<file path="src/rtl/z16_mem_arbiter.sv">
// Per-cycle arbiter sharing one single-port memory between Z16 fetch and load/store.
// Data has priority; a starvation counter forces fetch through after STARVE_LIMIT losses.
module z16_mem_arbiter #(
  parameter int unsigned STARVE_LIMIT = 4,
  parameter int unsigned MEM_AW       = 15
) (
  input  logic              i_clk,
  input  logic              i_rst,
  input  logic              i_if_valid,
  input  logic [15:0]       i_if_addr,
  output logic              o_if_ready,
  output logic              o_if_rvalid,
  output logic [15:0]       o_if_rdata,
  input  logic              i_d_valid,
  input  logic              i_d_we,
  input  logic [15:0]       i_d_addr,
  input  logic [15:0]       i_d_wdata,
  output logic              o_d_ready,
  output logic              o_d_rvalid,
  output logic [15:0]       o_d_rdata,
  output logic              o_d_misalign,
  output logic              o_mem_en,
  output logic              o_mem_we,
  output logic [MEM_AW-1:0] o_mem_addr,
  output logic [15:0]       o_mem_wdata,
  input  logic [15:0]       i_mem_rdata
);

  localparam int unsigned TAG_W = 2;
  localparam int unsigned CNT_W = 4;

  localparam logic [1:0] TAG_NONE = 2'd0;
  localparam logic [1:0] TAG_IF   = 2'd1;
  localparam logic [1:0] TAG_D    = 2'd2;
  localparam logic [1:0] TAG_DZ   = 2'd3;

  logic [TAG_W-1:0] r_tag;
  logic [TAG_W-1:0] tag_nxt;
  logic [CNT_W-1:0] r_starve;
  logic [CNT_W-1:0] starve_nxt;
  logic             grant_if;
  logic             grant_d;
  logic             d_misaligned;
  logic             starve_hit;

  // Fetch address bit 0 is ignored; alignment is the core's responsibility.
  logic unused_ok;
  assign unused_ok = i_if_addr[0];

  assign starve_hit   = (r_starve >= CNT_W'(STARVE_LIMIT));
  assign d_misaligned = i_d_addr[0];

  // Tag and starvation state
  always_ff @(posedge i_clk) begin
    if (i_rst) begin
      r_tag    <= TAG_NONE;
      r_starve <= '0;
    end else begin
      r_tag    <= tag_nxt;
      r_starve <= starve_nxt;
    end
  end

  // Arbitration, memory issue and next-tag selection
  always_comb begin
    grant_if     = 1'b0;
    grant_d      = 1'b0;
    tag_nxt      = TAG_NONE;
    starve_nxt   = '0;
    o_if_ready   = 1'b0;
    o_d_ready    = 1'b0;
    o_d_misalign = 1'b0;
    o_mem_en     = 1'b0;
    o_mem_we     = 1'b0;
    o_mem_addr   = '0;
    o_mem_wdata  = '0;

    if (!i_rst) begin
      grant_d  = i_d_valid && (!i_if_valid || !starve_hit);
      grant_if = i_if_valid && !grant_d;

      o_if_ready   = grant_if;
      o_d_ready    = grant_d;
      o_d_misalign = grant_d && d_misaligned;

      if (grant_if) begin
        o_mem_en   = 1'b1;
        o_mem_addr = i_if_addr[MEM_AW:1];
        tag_nxt    = TAG_IF;
      end else if (grant_d && !d_misaligned) begin
        o_mem_en    = 1'b1;
        o_mem_we    = i_d_we;
        o_mem_addr  = i_d_addr[MEM_AW:1];
        o_mem_wdata = i_d_we ? i_d_wdata : 16'h0000;
        tag_nxt     = i_d_we ? TAG_NONE : TAG_D;
      end else if (grant_d && !i_d_we) begin
        // A dropped misaligned load still owes the requester a zero response.
        tag_nxt = TAG_DZ;
      end

      if (i_if_valid && !grant_if) begin
        starve_nxt = (r_starve == '1) ? r_starve : r_starve + CNT_W'(1);
      end
    end
  end

  // Response routing; reset suppresses any response still in flight.
  always_comb begin
    o_if_rvalid = !i_rst && (r_tag == TAG_IF);
    o_d_rvalid  = !i_rst && ((r_tag == TAG_D) || (r_tag == TAG_DZ));
    o_if_rdata  = o_if_rvalid ? i_mem_rdata : 16'h0000;
    o_d_rdata   = (o_d_rvalid && (r_tag == TAG_D)) ? i_mem_rdata : 16'h0000;
  end

endmodule

</file>
<file path="config.mk">
export PLATFORM = ihp-sg13g2
export DESIGN_NAME = z16_mem_arbiter
export DESIGN_NICKNAME = d
export VERILOG_FILES = /design/src/rtl/z16_mem_arbiter.sv
export SDC_FILE = /design/constraint.sdc
export NUM_CORES = 1
export LEC_CHECK = 0
export BUFFER_PORTS_ARGS = -buffer_cell sg13g2_buf_2
export CAP_MARGIN = 20
export CORE_MARGIN = 17
export CORE_UTILIZATION = 33
export CTS_CLUSTER_SIZE = 5
export DETAILED_ROUTE_END_ITERATION = 8
export GPL_TIMING_DRIVEN = 0
export PLACE_DENSITY = 0.88
export SETUP_SLACK_MARGIN = 0.3
export SLEW_MARGIN = 30
export SYNTH_ARGS = -nofsm -noshare
export SYNTH_HDL_FRONTEND = slang
export SYNTH_SLANG_ARGS = --single-unit
export TNS_END_PERCENT = 5
</file>
<file path="constraint.sdc">
create_clock -name i_clk -period 1 [get_ports i_clk]
set_input_delay 0.15 -clock i_clk [delete_from_list [all_inputs] [get_ports i_clk]]
set_output_delay 0.15 -clock i_clk [all_outputs]
set_load 0.01 [all_outputs]
</file>
# After elaboration in Yosys (flattened, before gate mapping)

Cells that the tools add are included.

Add/subtract/negate cells: 1
$lt $le $gt $ge: 1
Eq/ne operators: 4
Multiplexer cells: 22
Bitwise gates (word level): 1
Reductions and logical operators: 20

Operators with widths:

| kind                                                 | count |
|---|---|
| 2-to-1 mux 16 bit                                    | 6 |
| 2-to-1 mux 15 bit                                    | 3 |
| 2-to-1 mux 1 bit                                     | 10 |
| logical AND 1 bit                                    | 9 |
| logical NOT 1 bit                                    | 7 |
| 2-to-1 mux 2 bit                                     | 3 |
| adder 4 x 1 -> 4 bit (second input constant)         | 1 |
| == test 2 bit (second input constant)                | 2 |
| == test 4 bit (second input constant)                | 1 |
| >= comparator 4 x 3 -> 1 bit (second input constant) | 1 |
| OR reduction 2 bit                                   | 2 |
| == test 2 x 1 -> 1 bit (second input constant)       | 1 |
| logical OR 1 bit                                     | 2 |
| inverter 1 bit                                       | 1 |

Register bits after elaboration: 6
Bits of input ports: 69

# Longest topological paths before layout

Gate-level depths: netlist of the first run.

Depth after elaboration: 10
Mapped depth: 6
Depth with buffers taken out: 3

# Worst setup path before layout of the first run

OpenSTA, ideal clock, no wires.

Kind: register to output
From: reg r_starve[2]
To: out o_mem_wdata[0]
Arrival time: 805 ps
Setup slack: 45 ps
Stages on the path, launching flop included: 7
Path through: dfrbpq_1 o21ai_1 buf_2 and4_1 buf_8 buf_16 and2_1

Longest elaborated chain between the ends: 8
Elaborated cells between the ends (all ways): 10
Those cells by class: 1 x order compare; 3 x mux; 6 x reduce/logical

RTL lines:

| what                                                   | RTL line | text |
|---|---|---|
| from (decl)                                            | 39       | `logic [CNT_W-1:0] r_starve;` |
| from (signal assigned)                                 | 60       | `r_starve <= starve_nxt;` |
| >= comparator 4 x 3 -> 1 bit *                         | 50       | `assign starve_hit = (r_starve >= CNT_W'(STARVE_LIMIT));` |
| logical NOT 1 bit *                                    | 79       | `grant_d = i_d_valid && (!i_if_valid \|\| !starve_hit);` |
| logical OR 1 bit *                                     | 79       |  |
| logical AND 1 bit *                                    | 79       |  |
| logical AND 1 bit or logical NOT 1 bit (tied branches) | 90, 80   |  |
| 2-to-1 mux 16 bit or logical AND 1 bit (tied branches) | 90, 80   |  |
| 2-to-1 mux 16 bit *                                    | 86       | `if (grant_if) begin` |
| 2-to-1 mux 16 bit *                                    | 78       | `if (!i_rst) begin` |
| to (decl)                                              | 25       | `output logic [15:0] o_mem_wdata,` |

Mark *: on every way between the ends. The rest lies on a longest branch, timed or not.

# Worst setup path after layout of the first run

From: reg r_starve[3]
To: out o_mem_wdata[10]

Same word-level chain as after synthesis.

==> results.md, run 1 <==
- The final reports fail on setup timing.
- During I/O placement, the number of pins put on the boundary was about 140.
- After synthesis, the most frequently instantiated cells are sg13g2_and2_1 (49), sg13g2_inv_1 (20), sg13g2_o21ai_1 (18).
- The maximum number of pins on one net before global-route repair is 9.
- Summed over all layers, the routed wires come to 6930 um.
- The mean number of vias per cell is roughly 4.7.
- Traced cell by cell, the critical path runs through o21ai_1, buf_2, buf_8, and4_1, buf_8, buf_16, buf_16, and2_1, buf_2.
- The post-place setup slack is -0.426 ns.
- In this run the deepest clock path goes through 2 buffers.
- The worst path in the final design needs a cycle of 1.29 ns, including I/O delays and setup.
- The total CTS buffers is 3.
- The most used flip-flop cell after synthesis is sg13g2_dfrbpq_1.
- From synthesis to final layout, the design area changed by 110%.
- The wire-length estimate of the detail-placed layout is 5950 um.
- The worst reg2reg path startpoint is r_starve[2].
- The first element of the critical path is r_starve[3].
- In the final layout, the share of cells above drive strength 1 is 0.562.
- The detail route stage leaves a number of antenna-violating nets equal to 0.
- The sum of negative setup slack is -9.30 ns.
- The worst supply voltage drop on vdd is about 4.6 mV.
- The maximum cell stage delay along the critical path is roughly 0.18 ns.
- The height of the chip is about 100 um.
- Setup violations remaining at the end of the flow were counted as between 50 and 60.
- Hold is met by between 0.2 and 0.25 ns.
- Counting every sink on the clock net gives 6.
- The run finished, with violations left.
- The full die area is approximately 10000 um2.
- The max-fanout violation count is 0.
- The fraction of the mapped netlist area in simple logic gates is 0.492.
- The power density normalized to cell area is ~240 nW/um2.
- The number of remaining DRC errors is 0.
- The mapped cell area is between 1500 and 2000 um2.
- Of all nets on the critical path, the largest fanout is 8.
- The synthesis warning total is 1.
- The design draws approximately 760 uW.
- The post-detailed-route wirelength per cell is 23.2 um.
- The initial antenna violation count is 0.
- The setup path with the least slack is of type reg -> out.
- The number of global-route vias before repair is about 1400.
- The global placer's final weighted congestion is ~0.63.
- The fmax is 0.774 GHz.
- The compound-cell area share of the yosys netlist was 0.117.
- The sequential-to-total area share from yosys stat is 0.196.
- The initial utilization of the core area, before any placement, comes to 0.350.
- The number of nets in the finished design is between 300 and 400.
- The total routing resource utilization after global routing is 0.0902.
- In the finished design, the share of the clock period the worst path needs comes to 1.29.
- The count of maximum capacitance violations is 0.
- The area of the placeable core is ~4300 um2.
- The static power due to leakage is approximately 100 nW.
- The worst setup margin is -0.293 ns.
- The worst hold-check path type is in -> reg.
- In this run the mean area of a mapped cell was about 11 um2.
- The share of Yosys cell area claimed by the top area cell type is 0.296.
- The required time of the worst setup path is approximately 0.85 ns.
- Setup repair after global routing could not meet its margin everywhere.
- The H-tree depth reported by CTS is 1.
- Measured against its own limit, the worst slew margin works out to 0.907.
- The mux cell area share after synthesis is 0.
- The layout has around 210 filler cells.
- In this run, distinct cell masters in the synthesized netlist total 21.
- The register clock-pin slew on the reported worst setup and hold paths is 0.04 ns.
- The design received a total of 0 well taps at floorplan.
- The worst hold path begins at i_d_we.
- The routed layout has around 1400 vias.
- The count of endpoints failing hold in the final timing report is 0.
- The latest clock arrival within the worst-skew pair is approximately 0.14 ns.
- By area the synthesized netlist is led by sg13g2_and2_1 (30%), sg13g2_dfrbpq_1 (20%), sg13g2_nand4_1 (11%), sg13g2_o21ai_1 (11%), sg13g2_inv_1 (7.2%).
- The final number of max-transition violations is 0.
- The leading area contributor after synthesis is sg13g2_and2_1.
- Among all cell types in the netlist, the one instantiated most often is sg13g2_and2_1.
- The post-synthesis xor/xnor area fraction is 0.00966.
- The count of input and output buffers is approximately 140.
- The overall overflow remaining after global route is 0.
- The number of DRC markers in iteration 0 is 83.
- The repair_antennas step left the layout with diodes totalling 0.
- The first global-routing pass estimated around 10000 um of wire.
- STA classifies the critical path endpoint as an output port.
- STA classifies the critical path startpoint as a flip-flop.
- In this run the horizontal extent of the chip is about 100 um.
- At the pin with the least slew margin, the transition time is about 0.23 ns.
- In the synthesized netlist, the number of instances is between 100 and 150.
- The placement row count is 17.
- In this run the clock root is driven by a sg13g2_buf_2.
- The library cell contributing the largest single delay on the critical path is sg13g2_dfrbpq_1.
- TritonCTS built the clock tree.
- For the final database, setup skew stands at 0.0000824 ns.
- After synthesis, the largest family of logic cells by area is simple AND/OR/NAND/NOR gates.
- In this run, synthesis produced a sequential element count of 6.
- The first detailed-routing pass ran for 4 iterations.
- For the worst setup path, the data arrival time is roughly 1.1 ns.
cells by family after synthesis:
kind of cell,Yosys count
other,2
XOR/XNOR,1
AND/OR/NAND/NOR,78
buffers and inverters,32
AO/OA/AOI/OAI,19
flip-flops,6
power by group:
group / internal, mW / total, mW / switching [mW]
combinational: 0.178 / 0.314 / 0.136
sequential: 0.331 / 0.333 / 0.00209
clock: 0.0589 / 0.113 / 0.0537
per-stage QoR:
step	utilization	instances	area, um2
after floorplan	-	143	1540
after global placement	0.649	280	2780
after detailed placement	0.667	291	2860
after CTS	0.730	298	3130
after global routing	0.736	299	3150
final	0.736	299	3150
registers in the layout (all words and copies together) (netlist names):
name	flops
r_starve	4
r_tag	2
cells in the final DEF (no fill, tap or decap), types with 2 or more instances in the layout:
master,synthesis,layout
sg13g2_nand4_1,15,15
sg13g2_buf_2,8,150
sg13g2_buf_4,0,2
sg13g2_inv_1,20,19
sg13g2_dfrbpq_1,6,5
sg13g2_tiehi,1,6
sg13g2_nor2_1,5,4
sg13g2_buf_1,2,6
sg13g2_and2_1,49,49
sg13g2_o21ai_1,18,18
sg13g2_buf_8,1,6
sg13g2_buf_16,1,4
metal layers:
metal	wire, um	part of all wire	vias up	global-route usage
Metal5	0	0	-	0
Metal4	113	0.016	2	0.000939
Metal3	3470	0.50	33	0.148
Metal2	3350	0.48	618	0.221
Metal1	-	-	760	-
final cells by class:
| class | instances | area [um2] | area share |
|---|---|---|---|
| Timing Repair Buffer | 153 | 1520 | 0.482 |
| Multi-Input combinational cell | 98 | 940 | 0.298 |
| Sequential cell | 6 | 296 | 0.0938 |
| Buffer | 12 | 209 | 0.0662 |
| Inverter | 20 | 111 | 0.0351 |
| Tie cell | 7 | 50.8 | 0.0161 |
| Clock buffer | 3 | 27.2 | 0.00863 |
what timing repair did:
item | CTS | global route
hold buffers | 0 | 0
setup buffers | 4 | 1
pin swaps | 35 | 8
resized for setup | 32 | 4
endpoints found under the setup margin | 75 | 75
path summary, 6_finish.rpt:
check	end	slack, ns	cells after the start
setup / recovery	o_mem_wdata[10]	-0.29	9
hold / removal	r_tag[1]	0.20	3
setup reg to reg	r_tag[0]	0.03	7
hold reg to reg	r_starve[0]	0.27	1
worst max-delay path: cells and delay by family, from the launching register on:
kind | cells | cell delay [ns]
buffers and inverters | 6 | 0.48
AND/OR/NAND/NOR | 2 | 0.24
flip-flops | 1 | 0.18
AO/OA/AOI/OAI | 1 | 0.10
(Power assumes the default switching activity.)
==> inputs of run 2 (changes only) <==
--- a/config.mk
+++ b/config.mk
@@ -11,7 +11,6 @@
 export CORE_UTILIZATION = 33
 export CTS_CLUSTER_SIZE = 5
 export DETAILED_ROUTE_END_ITERATION = 8
-export GPL_TIMING_DRIVEN = 0
 export PLACE_DENSITY = 0.88
 export SETUP_SLACK_MARGIN = 0.3
 export SLEW_MARGIN = 30
==> run 2 against run 1 <==
  * The run still ends with setup timing unresolved
  * Non-clock buffer count stayed put
  * Power shrank 1.7%
  * First-iteration DRC count shrank 16%
  * Flip-flop and latch count stayed put
  * Clock skew grew 0.0038 ns
  * Sequential power is essentially flat
  * Critical path type unchanged
==> results.md, run 2 (same netlist as run 1, synthesis figures left out) <==
- The tightest min-delay check is of the in -> reg type.
- The die covers ~10000 um2.
- The total placed instance area is roughly 2800 um2.
- For this block, the initial DRC count from the detailed router was 70.
- The count of pins on the block boundary is between 100 and 150.
- The critical path is of the reg -> out type.
- The root buffer cell chosen for the clock tree is sg13g2_buf_2.
- Entering global routing, the biggest net connects 9 pins.
- The worst setup path is captured at an output port.
- The worst reg-to-reg setup slack is 0.10 ns.
- At the worst endpoint, the arrival time is around 1.1 ns.
- The post-layout instance count excluding filler cells is about 300.
- The worst-case headroom to the max-slew limit is 0.942.
- The area of the placeable core is around 4300 um2.
- The total inserted antenna cells is 0.
- The overall overflow remaining after global route is 0.
- The first-pass GRT wire length is ~9800 um.
- The CTS tree is built.
- In this run, post-CTS hold repair placed 0 buffers.
- The longest clock path from root to sink contains 2 buffers.
- The height of the chip is a little over 100 um.
- Counting flops per register, the top entry is r_starve.
- The via total after detailed routing is around 1400.
- The final clock period utilization by the worst path is 1.20.
- In this run the number of H-tree levels came out at 1.
- The estimated wirelength of the detail-placed design is around 5900 um.
- The run finished, with violations left.
- The library cells used most frequently in the layout, excluding fill and tap cells, are sg13g2_buf_2 (151), sg13g2_and2_1 (48), sg13g2_inv_1 (19).
- The congestion estimate from routability-driven global placement came to approximately 0.64.
- The initial cell density of the core is 0.350.
- The clock period minus final worst setup slack is 1.20 ns.
- In the final layout, the share of cells above drive strength 1 is 0.555.
- The final cell utilization of the core is 0.701.
- In this run the static leakage power is around 110 nW.
- For this run, design rule violations remaining after detail routing come to 0.
- VDD sags by at most 3.74 mV.
- The max-fanout violation count is 0.
- The number of well taps is 0.
- Summed over all layers, the routed wires come to approximately 6800 um.
- In the final design database the tool counted 370 nets.
- The worst setup margin is -0.205 ns.
- The number of sinks on the clock net is 6.
- The checks that failed: setup timing.
- Setup repair after global routing could not meet its margin everywhere.
- The most frequent standard cell in the layout excluding fill and tap cells is sg13g2_buf_2.
- The latest clock arrival within the worst-skew pair is 0.15 ns.
- The number of placed instances with taps included is 290.
- The post-route antenna net violation count is 0.
- STA classifies the critical path startpoint as a flip-flop.
- The total CTS buffers is 3.
- The area growth from synthesis to layout is 100%.
- Between clock sinks in the finished design, the worst skew comes to 0.00392 ns.
- For the pin with the worst max-slew slack, the measured transition is 0.145 ns.
- The detailed-routing iteration count for the pre-antenna-repair pass is 4.
- The number of global-route vias before repair is 1358.
- After clock tree synthesis, the clock-pin slew on the worst setup and hold paths is ~0.040 ns.
- The required time of the worst setup path is about 0.85 ns.
- The mean number of vias per cell is around 4.7.
- The floorplan die width is 101 um.
- The final number of max-transition violations is 0.
- The largest fanout on the critical path is 5.
- The flip-flop count of the largest register, all copies and words added is 4.
- The post-detailed-route wirelength per cell is 22.7 um.
- The placement row count is 17.
- The count of endpoints failing hold in the final timing report is 0.
- The tool flagged a number of max-cap violations equal to 0.
- The total routing resource utilization after global routing is 0.0867.
- Port buffering added about 140 buffers.
- The final design instance area without fill is approximately 3000 um2.
- The power density normalized to cell area is roughly 250 nW/um2.
- The largest registers in the layout are r_starve (4), r_tag (2).
- The number of endpoints failing setup at the final stage is 41.
- The initial antenna violation count is 0.
- The fmax is about 0.83 GHz.
==> run 2: layout make-up <==
type / instances / area, um2
Clock buffer: 3 / 27.2
Fill cell: 226 / 1280
Inverter: 20 / 111
Multi-Input combinational cell: 98 / 940
Timing Repair Buffer: 165 / 1580
Sequential cell: 6 / 298
Tie cell: 7 / 50.8
==> run 2: path summary, 6_finish.rpt <==
path / startpoint / endpoint / cells past startpoint
setup reg to reg: r_starve[3] / r_tag[0] / 5
setup / recovery: r_starve[3] / o_mem_addr[6] / 7
hold / removal: i_d_we / r_tag[1] / 3
hold reg to reg: r_starve[0] / r_starve[0] / 1
==> run 2: worst max-delay path, stage by stage (launching register included) <==
cell             delay [ns]
sg13g2_dfrbpq_2        0.19
sg13g2_o21ai_1         0.14
sg13g2_buf_2           0.14
sg13g2_buf_2           0.09
sg13g2_buf_8           0.07
sg13g2_nand4_1         0.11
sg13g2_o21ai_1         0.07
sg13g2_buf_2           0.10
==> run 2: timing repair <==
action	CTS	global route
setup buffers	4	2
gates cloned	0	0
pin swaps	48	11
resized for setup	18	3
setup endpoints to repair	75	75
==> run 2: power breakdown <==
part,internal (mW),switching (mW)
clock,0.0589,0.0545
combinational,0.167,0.132
sequential,0.332,0.00231
total,0.558,0.189
==> run 2: stage by stage <==
step	hold WS, ns	total power [mW]	TNS (ns)	setup WS, ns
floorplan	0.254	0.440	0	0.0618
global placement	0.266	0.601	-0.451	-0.0310
detailed placement	0.279	0.609	-0.643	-0.0562
CTS	0.210	0.742	-3.81	-0.147
global route	0.226	0.786	-8.59	-0.319
finish	0.210	0.747	-4.38	-0.205
==> run 2: routing by layer <==
metal | track usage | wire, um | up-vias
Metal5 | 0 | 0 | -
Metal4 | 0 | 27 | 0
Metal3 | 0.147 | 3410 | 8
Metal2 | 0.208 | 3340 | 628
Metal1 | - | - | 757
==> inputs of run 3 (changes only) <==
--- a/config.mk
+++ b/config.mk
@@ -6,7 +6,6 @@
 export NUM_CORES = 1
 export LEC_CHECK = 0
 export BUFFER_PORTS_ARGS = -buffer_cell sg13g2_buf_2
-export CAP_MARGIN = 20
 export CORE_MARGIN = 17
 export CORE_UTILIZATION = 33
 export CTS_CLUSTER_SIZE = 5
==> constraint.sdc (replaced) <==
create_clock -name i_clk -period 1 [get_ports i_clk]
set_input_delay 0.05 -clock i_clk [delete_from_list [all_inputs] [get_ports i_clk]]
set_output_delay 0.05 -clock i_clk [all_outputs]
set_load 0.01 [all_outputs]
==> run 3 against run 2 <==
  * The run still ends with setup timing unresolved
  * Non-clock buffer count shrank 8
  * Final cell count down 2.7%
  * Worst hold slack got worse by 0.099 ns
  * Critical path type unchanged
  * Critical endpoint is now o_mem_addr[9]
  * Largest cell class unchanged
==> results.md, run 3 (same netlist as run 1, synthesis figures left out) <==
- The register with the most flip-flops in the layout has 4 of them.
- The data arrival time of the critical path is 1.00 ns.
- Max-cap violations in this run came to 0.
- Power spread over the standard cell area amounts to approximately 250 nW/um2.
- The clock passes through at most 2 buffers.
- The max-fanout violation count was 0.
- Counting the fill cells in the layout gives 250.
- The final-layout worst hold slack is 0.111 ns.
- For this design, the slowest cell found on the critical path is sg13g2_dfrbpq_1.
- The total routing resource utilization after global routing is 0.0903.
- The post-route clock skew is approximately 0.00059 ns.
- The top cell family by delay on the critical path is buffers and inverters.
- The most frequent standard cell in the layout excluding fill and tap cells is sg13g2_buf_2.
- The flow ran to the end, but the final reports show violations.
- The area of the placeable core is 4290 um2.
- After layout, the worst setup slack is -0.0530 ns.
- Setup violations remaining at the end of the flow were counted as 16.
- Entering global routing, the biggest net connects 9 pins.
- The final clock period utilization by the worst path is 1.05.
- For this run, the post-layout net count is about 360.
- The first-pass GRT wire length is between 10000 and 15000 um.
- The floorplan step defined a die boundary enclosing 10300 um2.
- From synthesis to final layout, the design area changed by 95.7%.
- The total CTS buffers is 3.
- STA puts the critical path data required time at 0.95 ns.
- The clock period minus final worst setup slack is around 1.1 ns.
- The final number of max-transition violations is 0.
- The global placer's final weighted congestion is roughly 0.64.
- The endpoint class of the critical path is an output port.
- After detailed routing, the average wire length per cell comes to 23.3 um.
- Counting flops per register, the top entry is r_starve.
- The fraction of final layout cells with drive strength greater than 1 is 0.550.
- The CTS tree is built.
- After detailed routing, the number of remaining DRC violations is 0.
- The overall overflow remaining after global route is 0.
- The sort of element at the start of the critical path is a flip-flop.
- After clock tree synthesis, the clock-pin slew on the worst setup and hold paths is around 0.04 ns.
- CTS built an H-tree with a depth of 1.
- The worst-case headroom to the max-slew limit is 0.920.
- The count of input and output buffers is 137.
- For this run, the share of the core covered by cells in the final layout is 0.686.
- Setup repair after global routing could not meet its margin everywhere.
- The worst hold-check path type is in -> reg.
- At the pin with the least slew margin, the transition time is roughly 0.20 ns.
- For this block, the initial DRC count from the detailed router was 74.
- The mean number of vias per cell is 4.65.
- The HPWL after detailed placement is 6030 um.
- Based on the critical path, the design can be clocked at up to ~0.95 GHz.
- The clock tree root buffer cell is sg13g2_buf_2.
- The latest clock arrival within the worst-skew pair is 0.14 ns.
- The via total after detailed routing is 1354.
- The worst reg-to-reg setup slack is 0.11 ns.
- The number of sinks on the clock net is 6.
- The floorplan die width is ~100 um.
- The largest fanout on the critical path is 8.
- The largest registers in the layout are r_starve (4), r_tag (2).
- The critical path contains buffers and inverters numbering 3 combined.
- In this run the count of I/O pins placed on the die edge is 139.
- For this design the static power due to leakage is around 110 nW.
- The number of global-route vias before repair is about 1400.
- Leaving out fill and tap cells, the most frequent cells in the layout are sg13g2_buf_2 (144), sg13g2_and2_1 (48), sg13g2_inv_1 (19).
- The critical path start-end classification is reg -> out.
- In this run the remaining antenna-violating nets after routing total 0.
- The final reports fail on setup timing.
- The floorplan has 17 rows.
- The critical path goes through o21ai_1, buf_2, buf_8, nand4_1, o21ai_1, buf_2.
- The initial cell density of the core is 0.350.
- During tapcell insertion the tool placed 0 well taps.
- The first detailed-routing pass took 4 iterations.
- The count of endpoints failing hold in the final timing report is 0.
- Summed over all layers, the routed wires come to ~6800 um.
- The maximum cell stage delay along the critical path is about 0.19 ns.
- The height of the chip is 101 um.
- The worst supply voltage drop on vdd is between 3 and 4 mV.
- The initial antenna violation count is 0.
- The total inserted antenna cells is 0.
-- run 3: cell types whose count changed in the layout (fill, tap and decap cells not counted) --
cell / change
sg13g2_dfrbpq_1: +1
sg13g2_nor2_2: +1
sg13g2_a21o_1: -1
sg13g2_dfrbpq_2: -1
sg13g2_a21o_2: +1
sg13g2_buf_1: -1
sg13g2_buf_2: -7
sg13g2_nor2_1: -1
-- run 3: cell type report --
class | count | area, um2 | area share
tie | 7 | 50.8 | 0.0173
sequential | 6 | 296 | 0.101
inverter | 20 | 111 | 0.0377
multi-input combinational | 98 | 945 | 0.322
clock buffer | 3 | 27.2 | 0.00926
timing repair buffer | 157 | 1510 | 0.514
-- run 3: worst min-delay path: cells and delay by family --
kind / cells / cell delay (ns)
buffers and inverters: 1 / 0.07
AND/OR/NAND/NOR: 2 / 0.10
-- run 3: repair_timing --
action                                  in CTS  in global routing
pin swaps                                   58                 20
hold buffers                                 0                  0
resized for setup                           24                  2
endpoints found under the setup margin      71                 71
setup buffers                                3                  0
-- run 3: worst paths after layout --
path,from,endpoint,cells past startpoint
setup / recovery,r_starve[3],o_mem_addr[9],6
hold / removal,i_if_valid,r_starve[2],3
setup reg to reg,r_starve[3],r_tag[0],5
hold reg to reg,r_starve[0],r_starve[0],1
-- run 3: per-layer routing --
metal / track usage / vias up / routed length, um / part of all wire
Metal4: 0 / 0 / 89 / 0.013
Metal3: 0.146 / 20 / 3360 / 0.50
Metal1: - / 742 / - / -
Metal2: 0.225 / 592 / 3340 / 0.49
Metal5: 0 / - / 0 / 0
-- run 3: metrics by stage --
step                      area (um2)  instances  total power [mW]  worst slack [ns]  TNS [ns]
after floorplan                 1540        143             0.440             0.162         0
after global placement          2750        285             0.591            0.0511         0
after detailed placement        2750        285             0.599           0.00958         0
after CTS                       2930        291             0.734           -0.0521    -0.227
after global routing            2940        291             0.775            -0.128     -2.55
final                           2940        291             0.734           -0.0530    -0.299
-- run 3: power by group --
part	total [mW]	switching, mW	internal [mW]
Clock	0.112	0.0529	0.0588
Combinational	0.289	0.130	0.159
Sequential	0.334	0.00245	0.331
Total	0.734	0.185	0.549
